**config.mk**
```make
export PLATFORM = asap7
export DESIGN_NAME = seq_multiplier
export DESIGN_NICKNAME = d
export VERILOG_FILES = /design/src/rtl/seq_multiplier_pkg.sv /design/src/rtl/seq_multiplier.sv
export SDC_FILE = /design/constraint.sdc
export NUM_CORES = 1
export LEC_CHECK = 0
export ABC_AREA = 1
export BUFFER_PORTS_ARGS = -buffer_cell BUFx2_ASAP7_75t_R
export CORE_MARGIN = 1.5
export CORE_UTILIZATION = 40
export CORNER = WC
export DETAILED_ROUTE_END_ITERATION = 10
export PLACE_DENSITY = 0.59
export SLEW_MARGIN = 20
export SYNTH_ARGS = -nofsm -noshare
export SYNTH_HDL_FRONTEND = slang
export SYNTH_SLANG_ARGS = --single-unit
export TNS_END_PERCENT = 5
```
**constraint.sdc**
```tcl
# times in ps, capacitances in fF
create_clock -name clk -period 588 [get_ports clk]
set_input_delay 0 -clock clk [delete_from_list [all_inputs] [get_ports clk]]
set_output_delay 0 -clock clk [all_outputs]
set_load 10 [all_outputs]
```
**src/rtl/seq_multiplier_pkg.sv**
```systemverilog
// Shared types and defaults for the radix-2 sequential multiplier.
package seq_multiplier_pkg;

  typedef enum logic [1:0] {
    IDLE = 2'd0,
    RUN  = 2'd1,
    DONE = 2'd2
  } state_t;

  localparam int DEFAULT_WIDTH = 8;

endpackage

```
**src/rtl/seq_multiplier.sv**
```systemverilog
// Radix-2 shift-add sequential multiplier, one multiplier bit per RUN cycle.
// Define SEQ_MULTIPLIER_SIGNED_EN to add the is_signed port (two's complement mode).
module seq_multiplier
  import seq_multiplier_pkg::*;
#(
  parameter int WIDTH = DEFAULT_WIDTH
) (
  input  logic               clk,
  input  logic               rst_n,
  input  logic               start,
  input  logic [WIDTH-1:0]   a,
  input  logic [WIDTH-1:0]   b,
`ifdef SEQ_MULTIPLIER_SIGNED_EN
  input  logic               is_signed,
`endif
  output logic               ready,
  output logic               busy,
  output logic               done,
  output logic [2*WIDTH-1:0] product
);

  localparam int CW = $clog2(WIDTH + 1);
  localparam logic [CW-1:0] LAST = CW'(WIDTH);

  state_t               r_state;
  state_t               w_nextState;
  logic [CW-1:0]        r_cnt;
  logic [CW-1:0]        w_cntNext;
  logic                 w_lastStep;
  logic                 w_accept;
  logic                 w_isSignedIn;
  logic                 r_isSigned;
  logic [2*WIDTH-1:0]   r_acc;
  logic [2*WIDTH-1:0]   r_mcand;
  logic [WIDTH-1:0]     r_mplier;
  logic [2*WIDTH-1:0]   w_mcandInit;
  logic [2*WIDTH-1:0]   w_partial;
  logic [2*WIDTH-1:0]   w_accNext;

`ifdef SEQ_MULTIPLIER_SIGNED_EN
  assign w_isSignedIn = is_signed;
`else
  assign w_isSignedIn = 1'b0;
`endif

  assign w_accept    = start & ready;
  assign w_cntNext   = r_cnt + 1'b1;
  assign w_lastStep  = (w_cntNext == LAST);
  assign w_mcandInit = {{WIDTH{w_isSignedIn & a[WIDTH-1]}}, a};
  assign w_partial   = r_mplier[0] ? r_mcand : '0;
  // In signed mode the multiplier MSB carries weight -2^(WIDTH-1), so the last partial is subtracted.
  assign w_accNext   = (w_lastStep && r_isSigned) ? (r_acc - w_partial) : (r_acc + w_partial);

  always_ff @(posedge clk or negedge rst_n) begin
    if (!rst_n) begin
      r_state <= IDLE;
    end else begin
      r_state <= w_nextState;
    end
  end

  always_comb begin
    w_nextState = r_state;
    ready       = 1'b1;
    busy        = 1'b0;
    done        = 1'b0;
    case (r_state)
      IDLE: begin
        if (start) w_nextState = RUN;
      end
      RUN: begin
        ready = 1'b0;
        busy  = 1'b1;
        if (w_lastStep) w_nextState = DONE;
      end
      DONE: begin
        done        = 1'b1;
        w_nextState = start ? RUN : IDLE;
      end
      default: w_nextState = IDLE;
    endcase
  end

  // Operands are captured on acceptance so later input changes cannot disturb a running product.
  always_ff @(posedge clk or negedge rst_n) begin
    if (!rst_n) begin
      r_cnt      <= '0;
      r_isSigned <= 1'b0;
      r_acc      <= '0;
      r_mcand    <= '0;
      r_mplier   <= '0;
      product    <= '0;
    end else if (w_accept) begin
      r_cnt      <= '0;
      r_isSigned <= w_isSignedIn;
      r_acc      <= '0;
      r_mcand    <= w_mcandInit;
      r_mplier   <= b;
    end else if (r_state == RUN) begin
      r_cnt    <= w_cntNext;
      r_acc    <= w_accNext;
      r_mcand  <= r_mcand << 1;
      r_mplier <= r_mplier >> 1;
      if (w_lastStep) product <= w_accNext;
    end
  end

endmodule

```
After elaboration in Yosys (flattened, before gate mapping)
Index checks and enable logic that the tools add are counted.
{ "word_totals": {"input_bits": 19, "latchBits": 0, "out_inout_bits": 19, "memories": 0, "ramBits": 0, "elab_cells": 35, "rom_bits": 0, "regBits": 62} }
{ "op_classes": {"n_eq_ne": 5, "shifts": 0, "div": 0, "muxes": 16, "bitwise_logic": 2, "addsub": 2, "n_reduce_logical": 4, "n_mul": 0, "n_lt_le_gt_ge": 0} }
{ "ops": {"columns": ["operator", "n"], "rows": [
  ["$mux 16", 5],
  ["$add 16x16->16", 1],
  ["$mux 8", 2],
  ["$mux 4", 2],
  ["$pmux 2 s3", 1],
  ["$add 4x1->4 const B", 1],
  ["$eq 4x4->1 const B", 1],
  ["$mux 1", 4],
  ["$mux 2", 2],
  ["$ne 2x2->1 const B", 2],
  ["$reduce_and 3->1", 1],
  ["$eq 2x1->1 const B", 1],
  ["$eq 2x2->1 const B", 1],
  ["$logic_not 2->1", 1],
  ["$reduce_and 2->1", 1],
  ["$reduce_bool 2->1", 1],
  ["$and 1x1->1", 1],
  ["$not 1->1", 1]
]} }

Longest topological paths before layout
{ "depth": {"depth_word": 5, "depth_mapped": 13} }

Worst setup path before layout
OpenSTA, ideal clock, no wires.
{ "synth_path": {"kind": "reg-to-reg", "from": "register r_mplier[0]", "to": "register r_acc[10]", "synth_period_minus_slack_ps": 499.7, "slack_ps": 88.3, "stages_incl_launch_ff": 12, "arrival_ps": 458.1, "cell_sequence": "DFFASRHQNx1 BUFx6f BUFx12f NOR2x1 NAND2x2 FAx1 NAND3x1 OAI21x1 AOI21x1 OAI21x1 XOR2x2 OAI21x1"} }
{ "synth_between": {"elab_chain_len": 4} }
{ "synth_rtl": {"columns": ["item", "line", "source"], "rows": [
  ["from (decl)", "seq_multiplier.sv:35", "logic [WIDTH-1:0] r_mplier;"],
  ["from (signal assigned)", "seq_multiplier.sv:103", "r_mplier <= r_mplier >> 1;"],
  ["$mux 16", "seq_multiplier.sv:50", "assign w_partial = r_mplier[0] ? r_mcand : '0;"],
  ["$add 16x16->16", "seq_multiplier.sv:52", "assign w_accNext = (w_lastStep && r_isSigned) ? (r_acc - w_partial) : (r_acc + w_partial);"],
  ["$mux 16", "seq_multiplier.sv:99", "end else if (r_state == RUN) begin"],
  ["$mux 16", "seq_multiplier.sv:93", "end else if (w_accept) begin"],
  ["to (signal assigned)", "seq_multiplier.sv:101", "r_acc <= w_accNext;"],
  ["to (decl)", "seq_multiplier.sv:33", "logic [2*WIDTH-1:0] r_acc;"]
]} }
Every way passes these cells. The select of a mux whose other input is x is not followed.
A chain may end at the register's enable or synchronous reset.

Worst setup path in the final report
{ "layout_path": {"from": "register r_mplier[0]", "to": "register r_acc[13]"} }
Same word-level chain as after synthesis.

==> out/metrics.yaml <==
status:
  status: "completed"
power_and_ir_drop:
  p_leak_uw: 0.697
  ir_worst_vdd_mv: 1.81
  power.total_uw: 582
  power_density_mw_per_mm2: 8010
detailed_routing:
  dr.pass1.iters: 2
  drt_iter0_drc: 94
  wl_per_cell_um: 1.71
  wirelength_mm: 1.18
  drc: 0
  routed_via_density: 6.04
  ant_nets: 0
  num_vias: 4144
timing:
  drv_slew: 0
  skew_ps: 6.45
  finalHoldViolCount: 0
  fin_crit_ps: 555
  clock.fmax_mhz: 1800
  relSlewSlack_pct: 27.2
  setup_violations: 0
  holdWs_ps: 9.67
  worstMarginPinSlew_ps: 233
  period_share_pct: 94.3
  rsz0062_at_grt: "false"
  setup-tns-final_ps: 0
die:
  dieArea_um2: 237
  ios: 38
  rows: 45
  design.core.area_um2: 150
  die_w_um: 15.4
  initial_utilization_pct: 40.8
  die_h_um: 15.4
critical_path:
  critPathLaunchType: "flip-flop"
  r2r_setup_slack_ps: 33
  cp_num_buf_inv: 2
  cpLargestDelayFamily: "simple AND/OR/NAND/NOR gates"
  cp_slowest_cell: "DFFASRHQNx1"
  crit_fanout: 20
  path_common_cell: "NOR2x1"
  critPathMaxStageDelay_ps: 110
  cp_cell_sequence: "BUFx6f -> NOR2x1 -> XOR2x2 -> NAND2x1 -> NOR2x1 -> INVx1 -> NOR2x1 -> AND2x2 -> OAI21x1 -> NAND2x1 -> OAI21x1"
  worstPathArrival_ps: 611
  critPathCaptureType: "flip-flop"
  crit_type: "flip-flop to flip-flop"
  required_ps: 644
place:
  hpwl_um: 882
  dpl.cell_count: 623
  numPortBuffers: 37
  gp_congestion: 0.514
finish:
  final_util_pct: 48.3
  diodes: 0
  drive_gt1_share_pct: 27.0
  nets: 611
  final_cells: 686
  area_growth_syn_to_layout_pct: 18.3
clocking:
  cts_tree: "done"
  postCtsSetupBuffers: 0
  clock-root-buffer: "BUFx4"
  cts_sinks: 62
  clkTransAtPathRegs_ps: 34
  clk_path_buf_depth: 2
  htreeDepth: 3
  insertion_delay_ps: 92
  cts-buffers-inserted: 9
yosys:
  synth_seq_cells: 62
  yosysTopAreaCell: "DFFASRHQNx1"
  syn-cell-area_um2: 61.3
  ys.flop_type: "DFFASRHQNx1"
  async_flop_share_pct: 100
  synthDominantCellAreaShare_pct: 38.3
  synth_cells: 459
  yosysWarnings: 1
  synth_area_per_cell_um2: 0.134
  yosysSeqAreaShare_pct: 38.3
  synthTopCellsByArea: "DFFASRHQNx1, XOR2x2, NOR2x1, OAI21x1, INVx1"
  synth_common_cells: "INVx1, DFFASRHQNx1, NOR2x1"
  synth_cell_type_count: 27
  yosysMostFrequentCell: "INVx1"
job:
  max-cap-violations: 0
global_routing:
  overflow: 0
  grt_max_degree: 47
  grt_pass1_vias: 3909
  grtUsageTotal_pct: 6.50
  grt_pass1_wl_mm: 1.92
hold_path:
  min_path_type: "input pin to asynchronous set/reset pin"
==> sequential cells by signal, summed over array words and instances (netlist names) <==
signal	flops
r_cnt	4
r_acc	16
r_state	2
r_mcand	16
product	16
r_mplier	8
==> power by group <==
| group | switching (uW) | total, uW | internal (uW) |
|---|---|---|---|
| combinational | 204 | 327 | 123 |
| clock | 37.3 | 76.8 | 39.5 |
| sequential | 30.6 | 178 | 147 |
==> metrics by stage <==
step                area (um2)  setup slack (ps)
detailed placement        67.2              43.0
global placement          67.2              54.1
floorplan                 64.0              88.3
CTS                       72.6              37.6
global route              72.6              11.2
finish                    72.6              33.4
==> worst paths after layout <==
kind,start,end,cells past startpoint
max in group asynchronous,rst_n,r_acc[11],5
worst min register to register,r_mcand[15],r_mcand[15],1
min in group clk,b[6],r_mplier[6],5
worst min-delay path,rst_n,product[3],5
worst max-delay path,r_mplier[0],r_acc[13],11
worst max register to register,r_mplier[0],r_acc[13],11
==> kinds of logic (layout without fill, tap and decap cells) <==
family                     count (synthesis)  in the layout  share of synthesized area [%]
adders and majority gates                  1              1                          0.333
DFF                                       62             62                           38.3
other                                      1             62                         0.0713
and+or+nand+nor                          114            114                           18.8
xor gates and xnor gates                  30             30                           7.87
AOI/OAI and AO/OA                        132            132                           23.9
buffers and inverters                    119            195                           10.7
==> repair_timing <==
action                                  CTS  global route
endpoints found under the hold margin    64             0
hold buffers                             47             0
endpoints found under the setup margin    0             0
==> cell usage in the layout, fill, tap and decap left out, types with 27 or more instances in the layout <==
master	instances
NAND2x1	30
DFFASRHQNx1	62
OAI21x1	34
NOR2x1	52
XOR2x2	29
AO21x1	33
BUFx2	87
AOI21x1	27
TIEHIx1	62
INVx1	87
==> worst min-delay path, delay by kind of cell <==
kind / cells / cell delay [ps]
buffers and inverters: 5 / 151
==> metal layers <==
layer	up-vias	track usage [%]	share of wire (%)	routed length, um
M1	1655	-	-	-
M2	2306	15.5	42	498
M3	158	12.3	48	565
M4	25	1.80	6.9	81
M5	0	2.15	2.6	30
M6	0	0	0	0
M7	-	0	0	0
==> cell type report <==
cell class              count  area (um2)
clock buffers              12        1.50
clock inverters             4       0.321
fillers                   819        77.7
inverters                  88        3.86
multi-input cells         277        31.2
flip-flops and latches     62        23.5
well taps                  90        2.62
tie cells                  62        2.71
repair buffers             91        6.84
Power figures use the tool's default switching activity.
